## config.mk

```make
export PLATFORM = ihp-sg13g2
export DESIGN_NAME = stack_ctrl
export DESIGN_NICKNAME = d
export VERILOG_FILES = /design/src/rtl/stack_pkg.sv /design/src/rtl/stack_ctrl.sv
export SDC_FILE = /design/constraint.sdc
export NUM_CORES = 1
export LEC_CHECK = 0
export ABC_AREA = 1
export BUFFER_PORTS_ARGS = -buffer_cell sg13g2_buf_2
export CORE_ASPECT_RATIO = 1.5
export CORE_UTILIZATION = 30
export DETAILED_ROUTE_END_ITERATION = 6
export PLACE_DENSITY = 0.61
export SLEW_MARGIN = 25
export SYNTH_ARGS = -nofsm -noshare
export SYNTH_HDL_FRONTEND = slang
export SYNTH_SLANG_ARGS = --single-unit
```

## constraint.sdc

```tcl
create_clock -name CLK -period 3.11 [get_ports CLK]
set_input_delay 0.622 -clock CLK [delete_from_list [all_inputs] [get_ports CLK]]
set_output_delay 0.622 -clock CLK [all_outputs]
set_load 0.02 [all_outputs]
```

## src/rtl/stack_pkg.sv

```systemverilog
// Shared encodings for the nibble stack controller: FSM states, request
// types and the default stack capacity.
package stack_pkg;

    localparam int DEPTH_MAX_DEF = 256;

    typedef enum logic [2:0] {
        S_IDLE,
        S_DEC,
        S_WR,
        S_RD,
        S_INC,
        S_FIN
    } state_t;

    typedef enum logic [1:0] {
        OP_PUSH,
        OP_POP,
        OP_CALL,
        OP_RET
    } op_t;

    // Nibbles moved by one request: CALL/RET move a full 8-bit address.
    function automatic logic [9:0] op_nibs(input op_t op);
        return (op == OP_CALL || op == OP_RET) ? 10'd2 : 10'd1;
    endfunction

    function automatic logic op_is_write(input op_t op);
        return (op == OP_PUSH || op == OP_CALL);
    endfunction

endpackage

```

## src/rtl/stack_ctrl.sv

```systemverilog
// Nibble stack controller: sequences SP strobes and STOREBUS transfers for
// PUSH/POP/CALL/RET, tracks stack depth and sticky overflow/underflow flags.
module stack_ctrl
    import stack_pkg::*;
#(
    parameter int DEPTH_MAX = DEPTH_MAX_DEF
) (
    input  logic       CLK,
    input  logic       RST,
    input  logic       PUSH_REQ,
    input  logic       POP_REQ,
    input  logic       CALL_REQ,
    input  logic       RET_REQ,
    input  logic [3:0] DATA_IN,
    input  logic [7:0] PC_IN,
    input  logic [3:0] STORE_IN,
    input  logic       ERR_CLR,
    output logic [3:0] STORE_OUT,
    output logic       STORE_OE,
    output logic       nSK_EN,
    output logic       SP_D_nU,
    output logic       SPC,
    output logic       BUSY,
    output logic       DONE,
    output logic [3:0] DATA_OUT,
    output logic [7:0] RET_ADDR,
    output logic [8:0] DEPTH,
    output logic       OVF,
    output logic       UNF
);

    localparam logic [9:0] DMAX = 10'(DEPTH_MAX);

    state_t     state_q, state_d;
    op_t        op_q, op_d;
    logic       nib_q, nib_d;
    logic [8:0] depth_q, depth_d;
    logic       ovf_q, ovf_d;
    logic       unf_q, unf_d;
    logic [3:0] dout_q, dout_d;
    logic [7:0] raddr_q, raddr_d;
    logic [3:0] wdat_q, wdat_d;
    logic [7:0] pc_q, pc_d;
    logic       dnu_q, dnu_d;

    logic       req_vld;
    op_t        req_op;
    logic       ovf_set, unf_set;
    logic [3:0] wr_nib;

    always_ff @(posedge CLK) begin
        if (!RST) begin
            state_q <= S_IDLE;
            op_q    <= OP_PUSH;
            nib_q   <= 1'b0;
            depth_q <= '0;
            ovf_q   <= 1'b0;
            unf_q   <= 1'b0;
            dout_q  <= '0;
            raddr_q <= '0;
            wdat_q  <= '0;
            pc_q    <= '0;
            dnu_q   <= 1'b0;
        end else begin
            state_q <= state_d;
            op_q    <= op_d;
            nib_q   <= nib_d;
            depth_q <= depth_d;
            ovf_q   <= ovf_d;
            unf_q   <= unf_d;
            dout_q  <= dout_d;
            raddr_q <= raddr_d;
            wdat_q  <= wdat_d;
            pc_q    <= pc_d;
            dnu_q   <= dnu_d;
        end
    end

    always_comb begin
        state_d   = state_q;
        op_d      = op_q;
        nib_d     = nib_q;
        depth_d   = depth_q;
        dout_d    = dout_q;
        raddr_d   = raddr_q;
        wdat_d    = wdat_q;
        pc_d      = pc_q;
        ovf_set   = 1'b0;
        unf_set   = 1'b0;
        req_vld   = 1'b1;
        req_op    = OP_PUSH;
        SPC       = 1'b0;
        nSK_EN    = 1'b1;
        STORE_OE  = 1'b0;
        STORE_OUT = 4'h0;
        SP_D_nU   = dnu_q;

        if (CALL_REQ)      req_op = OP_CALL;
        else if (RET_REQ)  req_op = OP_RET;
        else if (PUSH_REQ) req_op = OP_PUSH;
        else if (POP_REQ)  req_op = OP_POP;
        else               req_vld = 1'b0;

        // CALL sends the high address nibble first so RET pops the low one first.
        wr_nib = (op_q == OP_CALL) ? (nib_q ? pc_q[3:0] : pc_q[7:4]) : wdat_q;

        case (state_q)
            S_IDLE: begin
                if (req_vld) begin
                    op_d   = req_op;
                    nib_d  = 1'b0;
                    wdat_d = DATA_IN;
                    pc_d   = PC_IN;
                    if (op_is_write(req_op)) begin
                        if ({1'b0, depth_q} + op_nibs(req_op) > DMAX) begin
                            ovf_set = 1'b1;
                            state_d = S_FIN;
                        end else begin
                            state_d = S_DEC;
                        end
                    end else begin
                        if ({1'b0, depth_q} < op_nibs(req_op)) begin
                            unf_set = 1'b1;
                            state_d = S_FIN;
                        end else begin
                            state_d = S_RD;
                        end
                    end
                end
            end
            S_DEC: begin
                SPC     = 1'b1;
                SP_D_nU = 1'b1;
                state_d = S_WR;
            end
            S_WR: begin
                nSK_EN    = 1'b0;
                SP_D_nU   = 1'b1;
                STORE_OE  = 1'b1;
                STORE_OUT = wr_nib;
                depth_d   = depth_q + 9'd1;
                if (op_q == OP_CALL && !nib_q) begin
                    nib_d   = 1'b1;
                    state_d = S_DEC;
                end else begin
                    state_d = S_FIN;
                end
            end
            S_RD: begin
                nSK_EN  = 1'b0;
                SP_D_nU = 1'b0;
                if (op_q == OP_RET) begin
                    if (nib_q) raddr_d[7:4] = STORE_IN;
                    else       raddr_d[3:0] = STORE_IN;
                end else begin
                    dout_d = STORE_IN;
                end
                state_d = S_INC;
            end
            S_INC: begin
                SPC     = 1'b1;
                SP_D_nU = 1'b0;
                depth_d = depth_q - 9'd1;
                if (op_q == OP_RET && !nib_q) begin
                    nib_d   = 1'b1;
                    state_d = S_RD;
                end else begin
                    state_d = S_FIN;
                end
            end
            S_FIN: begin
                nib_d   = 1'b0;
                state_d = S_IDLE;
            end
            default: state_d = S_IDLE;
        endcase

        dnu_d = SP_D_nU;
        // A new error on the same edge as ERR_CLR keeps its flag set.
        ovf_d = ovf_set | (ovf_q & ~ERR_CLR);
        unf_d = unf_set | (unf_q & ~ERR_CLR);
    end

    assign BUSY     = (state_q != S_IDLE);
    assign DONE     = (state_q == S_FIN);
    assign DEPTH    = depth_q;
    assign OVF      = ovf_q;
    assign UNF      = unf_q;
    assign DATA_OUT = dout_q;
    assign RET_ADDR = raddr_q;

endmodule

```

==> results.yml, run 1 <==
run_status:
  result_of_the_run: "finished, final reports clean"
pwr:
  powerDensity_nw_per_um2: 336
  power.share.combinational_pct: 25.4
  clkPwrFrac_pct: 21.0
  power.static_leakage_nw: 524
  power.sequential.fraction_pct: 53.6
  p_int_mw: 1.26
  p_sw_share_pct: 28.1
  vdd_drop_max_uv: 2430
  netSwitchingPower_uw: 491
  p_total_mw: 1.75
die:
  die_height_um: 179
  placeableCoreArea_um2: 13400
  dieWidth_um: 131
  fp.dieArea_um2: 23600
  starting_utilization_of_the_core_area_pct: 31.1
  std_cell_rows: 37
  design.portCount: 56
  n_tap_cell: 0
cells_and_area:
  layout-area-overhead-vs-synth_pct: 24.9
  drive_above_1_share_pct: 20.7
  final_nets: 424
  count_of_inserted_antenna_diode_cells: 0
setup_path:
  critical_path.cell_chain: "inv_1 -> nand2_1 -> nor2_1 -> inv_1 -> a21oi_1 -> buf_2"
  worstSetupPathType: "flip-flop to primary output"
  r2r_start: "state_q[2]$_SDFFE_PN0P_"
  crit_path_start_kind: "flip-flop"
  critical_path.endpoint: "STORE_OUT[2]"
  endpoint_kind: "primary output"
  worst-r2r-setup-slack_ns: 1.53
  worst_ep_required_time_ns: 2.49
  r2r.worst_path.cells: 10
  crit_slowest_cell: "sg13g2_nor2_1"
  crit_start: "state_q[2]$_SDFFE_PN0P_"
  crit_path_most_repeated_cell: "sg13g2_inv_1"
  crit_path_max_incr_delay_ns: 0.22
  cp.arrival_ns: 1.25
  timing.critical_path.fanout_max: 6
  critical_path.reg2reg.endpoint: "DEPTH[8]$_SDFFE_PN0P_"
clocking:
  cts_hold_buf: 0
  htreeDepth: 3
  cts-root-buf: "sg13g2_buf_8"
  clk_pin_slew_ns: 0.03
  cts-resized-gates: 0
  numClockSinks: 42
  clock_path_buffers: 2
  cts-buffers-inserted: 9
  post-cts-setup-buffer-count: 0
  clock_latency_ns: 0.17
  tritoncts: "built"
routing:
  via_density: 5.15
  route.antenna.remaining_nets: 0
  detailedRoute.firstPassIterationCount: 4
  postRouteWirelength_mm: 8.52
  routed-via-count: 2086
  drc: 0
  avgRoutedWirePerCell_um: 21.0
  number_of_design_rule_violations_left_by_the_first_detailed_router_iteration: 79
synth:
  postSynthRegisterBits: 42
  post_synth.cell_area_avg_um2: 14.3
  synth.cell_area_um2: 4170
  seq_total_area_yosys_pct: 49.3
  post_synthesis_cells: 292
  synth.distinct_cells: 28
  synth_ff_type: "sg13g2_dfrbpq_1"
  yosysWarnings: 1
sta:
  period_needed_ns: 1.88
  timing.slew.headroom_pct: 81.5
  report.final.setup_viol: 0
  fmax_mhz: 533
  tightestPinTransition_ns: 0.463
  totalNegativeSetupSlack_ns: 0
  drv_slew: 0
  finalClockSkew_ns: 0.00395
  report.final.hold_viol_count: 0
  rsz0062_at_grt: "false"
  finalCritPeriodShare_pct: 60.3
  number_of_max_fanout_violations_in_the_final_report: 0
global_routing:
  grt_usage_pct: 5.22
  first_global_vias: 2182
  grt_start_max_net_pins: 9
  antenna_found_initial: 0
  wire_length_of_the_first_global_routing_pass_mm: 13.5
  globalRoute.totalOverflow: 0
worst_hold_path:
  worst_hold_stages: 2
  min_path_type: "flip-flop to flip-flop"
placed_design:
  number_of_buffer_cells_added_on_primary_ports: 55
  hpwlAfterDp_mm: 6.92
  globalplace.congestion: 0.508
flow_run:
  max_cap_violations: 0
cell usage after synthesis (4+ instances only):
cell             instances  area share [%]
sg13g2_a21oi_1          40             8.7
sg13g2_buf_1             6             1.0
sg13g2_dfrbpq_1         42              49
sg13g2_inv_1            48             6.3
sg13g2_nand2_1          41             7.1
sg13g2_nand2_2          14             3.7
sg13g2_nand3_1          13             2.8
sg13g2_nor2_1           15             2.6
sg13g2_nor3_1            4            0.87
sg13g2_nor4_1            6             1.6
sg13g2_o21ai_1          34             7.4
sg13g2_xnor2_1           9             3.1
layer usage:
metal | routed length (um) | vias up | track usage (%) | share of wire [%]
Metal4 | 124 | 0 | 0 | 1.5
Metal2 | 4950 | 910 | 14.0 | 58
Metal3 | 3440 | 13 | 7.74 | 40
Metal5 | 0 | - | 0 | 0
Metal1 | - | 1163 | - | -
worst min path at each step:
stage | startpoint | to | slack (ns)
global route | wdat_q[1]$_SDFFE_PN0P_ | wdat_q[1]$_SDFFE_PN0P_ | 0.31
global placement | RET_ADDR[0]$_SDFFE_PN0P_ | RET_ADDR[0]$_SDFFE_PN0P_ | 0.27
CTS | RET_ADDR[0]$_SDFFE_PN0P_ | RET_ADDR[0]$_SDFFE_PN0P_ | 0.29
finish | RET_ADDR[0]$_SDFFE_PN0P_ | RET_ADDR[0]$_SDFFE_PN0P_ | 0.29
floorplan | wdat_q[0]$_SDFFE_PN0P_ | wdat_q[0]$_SDFFE_PN0P_ | 0.27
detailed placement | RET_ADDR[0]$_SDFFE_PN0P_ | RET_ADDR[0]$_SDFFE_PN0P_ | 0.28
logic make-up (layout without fill, tap and decap cells):
logic type / Yosys count / in the layout / share of synthesized area, %
other: 1 / 42 / 0.174
buffers and inverters: 58 / 130 / 8.48
XOR/XNOR: 9 / 9 / 3.13
flip-flops: 42 / 42 / 49.3
AND/OR/NAND/NOR: 104 / 104 / 21.6
AO/OA/AOI/OAI: 78 / 78 / 17.3
worst max-delay path: cells and delay by family (launching register included):
| kind | cells | cell delay (ns) |
|---|---|---|
| and+or+nand+nor | 2 | 0.35 |
| DFF | 1 | 0.21 |
| AOI/OAI and AO/OA | 1 | 0.12 |
| buffers and inverters | 3 | 0.41 |
power by group through the flow:
| stage | logic (mW) | registers, mW | clock network, mW |
|---|---|---|---|
| after floorplan | 0.296 | 0.950 | 0 |
| after global placement | 0.442 | 0.945 | 0 |
| after detailed placement | 0.447 | 0.946 | 0 |
| after CTS | 0.448 | 0.939 | 0.379 |
| after global routing | 0.501 | 0.949 | 0.402 |
| final | 0.445 | 0.939 | 0.368 |
cell usage in the layout, fill, tap and decap left out, types with 4 or more instances in the layout:
master	synthesis	final
sg13g2_buf_1	6	11
sg13g2_buf_2	1	55
sg13g2_inv_1	48	54
sg13g2_nand2_2	14	14
sg13g2_a21oi_1	40	40
sg13g2_nor4_1	6	6
sg13g2_nor3_1	4	4
sg13g2_nor2_1	15	15
sg13g2_nand3_1	13	13
sg13g2_dfrbpq_1	42	42
sg13g2_o21ai_1	34	34
sg13g2_buf_8	0	9
sg13g2_nand2_1	41	41
sg13g2_tiehi	1	42
sg13g2_xnor2_1	9	9
metrics by stage:
step	worst slack [ns]	utilization [%]	cells	hold WS (ns)	area [um^2]
2_1_floorplan	1.45	-	333	0.266	4470
3_3_place_gp	1.42	37.0	390	0.274	4970
3_5_place_dp	1.36	37.0	390	0.280	4970
4_1_cts	1.20	38.8	405	0.289	5210
5_1_grt	1.08	38.8	405	0.306	5210
6_report	1.23	38.8	405	0.286	5210
state kept, by name (all words and copies together), names as in the netlist:
| name | flops |
|---|---|
| RET_ADDR | 8 |
| op_q | 2 |
| wdat_q | 4 |
| nib_q | 1 |
| pc_q | 8 |
| DEPTH | 9 |
| UNF | 1 |
| dnu_q | 1 |
| OVF | 1 |
| DATA_OUT | 4 |
| state_q | 3 |
area by class of cell:
type	instances	area, um^2
Multi-Input combinational cell	191	1750
Tie cell	42	305
Clock inverter	6	32.7
Clock buffer	9	212
Sequential cell	42	2060
Fill cell	917	8210
Inverter	49	272
Timing Repair Buffer	66	579
No activity file was read; power rests on OpenSTA's default activity.
==> run 2, diff against run 1 <==
--- a/config.mk
+++ b/config.mk
@@ -5,12 +5,12 @@
 export SDC_FILE = /design/constraint.sdc
 export NUM_CORES = 1
 export LEC_CHECK = 0
-export ABC_AREA = 1
+export ABC_AREA = 0
 export BUFFER_PORTS_ARGS = -buffer_cell sg13g2_buf_2
 export CORE_ASPECT_RATIO = 1.5
 export CORE_UTILIZATION = 30
 export DETAILED_ROUTE_END_ITERATION = 6
-export PLACE_DENSITY = 0.61
+export PLACE_DENSITY = 0.63
 export SLEW_MARGIN = 25
 export SYNTH_ARGS = -nofsm -noshare
 export SYNTH_HDL_FRONTEND = slang
==> constraint.sdc (replaced) <==
create_clock -name CLK -period 1.7 [get_ports CLK]
set_input_delay 0.34 -clock CLK [delete_from_list [all_inputs] [get_ports CLK]]
set_output_delay 0.34 -clock CLK [all_outputs]
set_load 0.02 [all_outputs]
==> results.yml, run 2 <==
run_status:
  result_of_the_run: "finished, final reports clean"
placed_design:
  cell_area_placed_um2: 4980
  hpwlAfterDp_mm: 7.01
  dp.cells: 369
  post-place-ws_ns: 0.362
  number_of_buffer_cells_added_on_primary_ports: 55
  globalplace.congestion: 0.480
cells_and_area:
  final_nets: 403
  count_of_inserted_antenna_diode_cells: 0
  layout-area-overhead-vs-synth_pct: 22.6
  layout_common_cells: "sg13g2_buf_2, sg13g2_nand2_1, sg13g2_dfrbpq_1, sg13g2_tiehi, sg13g2_a21oi_1"
  finish.instance_area_um2: 5230
  final_core_utilization_pct: 37.5
  final_common_cell: "sg13g2_buf_2"
  largest_register_ffs: 9
  drive_above_1_share_pct: 21.6
  fin_cells: 384
sta:
  timing.slew.headroom_pct: 88.9
  post-route-worst-setup-slack_ns: 0.301
  totalNegativeSetupSlack_ns: 0
  drv_slew: 0
  period_needed_ns: 1.40
  rsz0062_at_grt: "false"
  report.final.hold_viol_count: 0
  number_of_max_fanout_violations_in_the_final_report: 0
  finalClockSkew_ns: 0.00288
  tightestPinTransition_ns: 0.278
  fmax_mhz: 715
  worst_hold_slack_ns: 0.302
  report.final.setup_viol: 0
  finalCritPeriodShare_pct: 82.3
clocking:
  htreeDepth: 3
  clock_path_buffers: 2
  tritoncts: "built"
  clock_latency_ns: 0.17
  cts-buffers-inserted: 9
  numClockSinks: 42
  cts-resized-gates: 0
  cts-root-buf: "sg13g2_buf_8"
  clk_pin_slew_ns: 0.03
  post-cts-setup-buffer-count: 0
  cts_hold_buf: 0
synth:
  synth.cell_area_um2: 4270
  seq_total_area_yosys_pct: 48.2
  postSynthRegisterBits: 42
  synth.top_cells.by_area: "sg13g2_dfrbpq_1, sg13g2_a21oi_1, sg13g2_nand2_1"
  synth_ff_type: "sg13g2_dfrbpq_1"
  post_synth.cell_area_avg_um2: 15.7
  yosysWarnings: 1
  synth.distinct_cells: 39
  yosys.area.top_type_share_pct: 48.2
  ys_top_cells_by_count: "sg13g2_nand2_1, sg13g2_dfrbpq_1, sg13g2_a21oi_1"
  post_synthesis_cells: 271
  post-synth-top-area-cell: "sg13g2_dfrbpq_1"
  yosys.cell_count.top_type: "sg13g2_nand2_1"
pwr:
  vdd_drop_max_uv: 5290
  clkPwrFrac_pct: 20.8
  power.static_leakage_nw: 559
  powerDensity_nw_per_um2: 625
  netSwitchingPower_uw: 941
  power.share.combinational_pct: 28.2
  power.sequential.fraction_pct: 51.0
  p_int_mw: 2.33
  p_total_mw: 3.27
  p_sw_share_pct: 28.8
setup_path:
  worst-r2r-setup-slack_ns: 0.40
  critical-path-top-delay-family: "simple AND/OR/NAND/NOR gates"
  worst_ep_required_time_ns: 1.36
  cp.arrival_ns: 1.06
  critical_path.reg2reg.endpoint: "pc_q[2]$_SDFFE_PN0P_"
  worstSetupPathType: "flip-flop to primary output"
  crit_path_start_kind: "flip-flop"
  r2r_start: "state_q[2]$_SDFFE_PN0P_"
  timing.critical_path.fanout_max: 5
  endpoint_kind: "primary output"
  crit_path_buffers_inverters: 1
  crit_slowest_cell: "sg13g2_dfrbpq_1"
  critical_path.cell_chain: "nor2b_2 -> nand2_1 -> nor3_1 -> buf_2"
  r2r.worst_path.cells: 6
  crit_path_max_incr_delay_ns: 0.21
die:
  die_height_um: 181
  fp.dieArea_um2: 24000
  placeableCoreArea_um2: 13900
  design.portCount: 56
  n_tap_cell: 0
  dieWidth_um: 132
  std_cell_rows: 38
  starting_utilization_of_the_core_area_pct: 30.6
global_routing:
  grt_usage_pct: 5.19
  metal3_usage_pct: 7.08
  globalRoute.totalOverflow: 0
  use_metal4_pct: 0
  gr-max-usage-layer: "Metal2"
  first_global_vias: 2080
  antenna_found_initial: 0
  grt_start_max_net_pins: 9
  wire_length_of_the_first_global_routing_pass_mm: 13.4
  metal2_track_utilization_from_global_routing_pct: 14.6
flow_run:
  max_cap_violations: 0
routing:
  via_density: 5.53
  number_of_design_rule_violations_left_by_the_first_detailed_router_iteration: 116
  avgRoutedWirePerCell_um: 23.0
  postRouteWirelength_mm: 8.81
  drc: 0
  routed-via-count: 2124
  detailedRoute.firstPassIterationCount: 4
  route.antenna.remaining_nets: 0
worst_hold_path:
  holdCritStartpoint: "wdat_q[3]$_SDFFE_PN0P_"
  worst_hold_stages: 2
  min_path_type: "flip-flop to flip-flop"
  hold-path-endpoint: "wdat_q[3]$_SDFFE_PN0P_"
run 2: power groups by stage:
stage	Combinational (mW)	Sequential [mW]	Clock [mW]
finish	0.922	1.67	0.681
global route	1.02	1.68	0.745
CTS	0.919	1.66	0.708
detailed placement	0.913	1.68	0
global placement	0.909	1.68	0
floorplan	0.707	1.68	0
run 2: cell type report:
type	instances	area, um^2
Multi-Input combinational cell	204	1950
Clock buffer	9	212
Fill cell	927	8700
Inverter	10	56.2
Timing Repair Buffer	71	617
Sequential cell	42	2060
Tie cell	42	305
Clock inverter	6	32.7
run 2: worst max path at each step:
stage	start	depth (start not counted)	endpoint
floorplan	state_q[1]$_SDFFE_PN0P_	4	STORE_OUT[0]
global placement	RET_REQ	6	pc_q[3]$_SDFFE_PN0P_
CTS	state_q[1]$_SDFFE_PN0P_	4	STORE_OUT[1]
finish	state_q[1]$_SDFFE_PN0P_	4	STORE_OUT[3]
detailed placement	RET_REQ	6	pc_q[2]$_SDFFE_PN0P_
global route	state_q[1]$_SDFFE_PN0P_	4	STORE_OUT[1]
run 2: logic make-up after synthesis:
logic type             share of synthesized area [%]
AO/OA/AOI/OAI                                   13.1
XOR/XNOR                                        1.70
buffers and inverters                           5.91
flip-flops                                      48.2
multiplexers                                    3.02
other                                          0.170
AND/OR/NAND/NOR                                 27.9
run 2: layer usage:
layer | up-vias | wire length [um]
Metal1 | 1125 | -
Metal2 | 938 | 5180
Metal3 | 59 | 3390
Metal4 | 2 | 231
Metal5 | - | 12
run 2: worst min-delay path: cells and delay by family, from the launching register on:
kind	cells	cell delay, ns
flops	1	0.18
simple gates	1	0.04
compound gates	1	0.05
==> run 3, diff against run 2 <==
--- a/config.mk
+++ b/config.mk
@@ -10,7 +10,7 @@
 export CORE_ASPECT_RATIO = 1.5
 export CORE_UTILIZATION = 30
 export DETAILED_ROUTE_END_ITERATION = 6
-export PLACE_DENSITY = 0.63
+export PLACE_DENSITY = 0.61
 export SLEW_MARGIN = 25
 export SYNTH_ARGS = -nofsm -noshare
 export SYNTH_HDL_FRONTEND = slang
==> constraint.sdc (replaced) <==
create_clock -name CLK -period 1.34 [get_ports CLK]
set_input_delay 0.268 -clock CLK [delete_from_list [all_inputs] [get_ports CLK]]
set_output_delay 0.268 -clock CLK [all_outputs]
set_load 0.02 [all_outputs]
==> results.yml, run 3 (synthesis gave the netlist of run 2 again) <==
global_routing:
  grt_usage_pct: 5.30
  wire_length_of_the_first_global_routing_pass_mm: 13.9
  grt_start_max_net_pins: 9
  globalRoute.totalOverflow: 0
  first_global_vias: 2162
  antenna_found_initial: 0
sta:
  finalCritPeriodShare_pct: 91.8
  post-route-worst-setup-slack_ns: 0.109
  drv_slew: 0
  period_needed_ns: 1.23
  worst_hold_slack_ns: 0.263
  report.final.setup_viol: 0
  rsz0062_at_grt: "false"
  tightestPinTransition_ns: 0.256
  report.final.hold_viol_count: 0
  number_of_max_fanout_violations_in_the_final_report: 0
  finalClockSkew_ns: 0.00296
  totalNegativeSetupSlack_ns: 0
  timing.slew.headroom_pct: 89.8
  fmax_mhz: 813
cells_and_area:
  final_nets: 405
  count_of_inserted_antenna_diode_cells: 0
  largest_register_ffs: 9
  finish.instance_area_um2: 5270
  layout-area-overhead-vs-synth_pct: 23.5
  fin_cells: 386
  final_common_cell: "sg13g2_buf_2"
  final_core_utilization_pct: 37.8
  drive_above_1_share_pct: 22.8
  layout_common_cells: "sg13g2_buf_2, sg13g2_tiehi, sg13g2_nand2_1"
routing:
  detailedRoute.firstPassIterationCount: 4
  wl_metal2_mm: 4.84
  routed-via-count: 2138
  postRouteWirelength_mm: 8.81
  drc: 0
  avgRoutedWirePerCell_um: 22.8
  metal4_wire_length_um: 341
  wl_metal3_mm: 3.63
  number_of_design_rule_violations_left_by_the_first_detailed_router_iteration: 98
  route.antenna.remaining_nets: 0
  via_density: 5.54
die:
  design.portCount: 56
  die_height_um: 181
  dieWidth_um: 132
  n_tap_cell: 0
  starting_utilization_of_the_core_area_pct: 30.6
  std_cell_rows: 38
  placeableCoreArea_um2: 13900
  fp.dieArea_um2: 24000
setup_path:
  path_depth: 4
  crit_slowest_cell: "sg13g2_dfrbpq_2"
  critical_path.cell_chain: "nor2b_2 -> nand2_2 -> nor3_1 -> buf_2"
  worst_ep_required_time_ns: 1.07
  critical-path-top-delay-family: "simple AND/OR/NAND/NOR gates"
  crit_path_buffers_inverters: 1
  worstSetupPathType: "flip-flop to primary output"
  endpoint_kind: "primary output"
  r2r.worst_path.cells: 7
  timing.critical_path.fanout_max: 7
  cp.arrival_ns: 0.96
  crit_path_max_incr_delay_ns: 0.22
  crit_path_start_kind: "flip-flop"
placed_design:
  post-place-ws_ns: 0.108
  dp.cells: 370
  globalplace.congestion: 0.474
  number_of_buffer_cells_added_on_primary_ports: 55
  hpwlAfterDp_mm: 6.98
  cell_area_placed_um2: 5010
clocking:
  numClockSinks: 42
  clock_latency_ns: 0.17
  cts-root-buf: "sg13g2_buf_8"
  tritoncts: "built"
  cts_hold_buf: 0
  clock_path_buffers: 2
  cts-buffers-inserted: 9
  clk_pin_slew_ns: 0.03
  htreeDepth: 3
worst_hold_path:
  min_path_type: "primary input to flip-flop"
  worst_hold_stages: 3
pwr:
  power.static_leakage_nw: 555
  powerDensity_nw_per_um2: 788
  vdd_drop_max_uv: 4650
  p_total_mw: 4.15
flow_run:
  max_cap_violations: 0
run_status:
  result_of_the_run: "finished, final reports clean"
==> run 3: final cells by class <==
type	instances	area, um^2
inverter	10	58.1
clock inverter	6	32.7
fill	937	8660
sequential	42	2060
timing repair buffer	73	650
multi-input combinational	204	1950
clock buffer	9	212
tie	42	305
==> run 3: worst paths after layout <==
kind,end,startpoint,slack (ns)
setup reg to reg,DEPTH[8]$_SDFFE_PN0P_,state_q[1]$_SDFFE_PN0P_,0.20
hold reg to reg,pc_q[0]$_SDFFE_PN0P_,pc_q[0]$_SDFFE_PN0P_,0.30
setup / recovery,STORE_OUT[0],state_q[1]$_SDFFE_PN0P_,0.11
hold / removal,pc_q[3]$_SDFFE_PN0P_,PC_IN[3],0.26
==> run 3: where the power goes <==
part | internal (mW) | switching, mW | total, mW
Combinational | 0.470 | 0.693 | 1.16
Clock | 0.507 | 0.349 | 0.856
Sequential | 1.99 | 0.138 | 2.13
==> run 3: worst reg2reg max path, stage delays in order (launching register included) <==
cell and delay, ns:
sg13g2_dfrbpq_2 0.22, sg13g2_nor2b_2 0.16, sg13g2_buf_1 0.14, sg13g2_inv_2 0.05, sg13g2_a21o_2 0.18, sg13g2_buf_1 0.10, sg13g2_o21ai_1 0.10, sg13g2_a21oi_1 0.07
==> run 3: layer usage <==
metal	vias up	global-route usage [%]	part of all wire, %
Metal1	1129	-	-
Metal2	953	14.4	55
Metal3	56	7.52	41
Metal4	0	0.0964	3.9
Metal5	-	0	0
==> run 3: repair_timing <==
| action | CTS | global route |
|---|---|---|
| cloned | 0 | 0 |
| pin swaps | 0 | 1 |
| setup buffers | 0 | 1 |
| setup endpoints to repair | 1 | 6 |
| gates resized for setup | 1 | 2 |
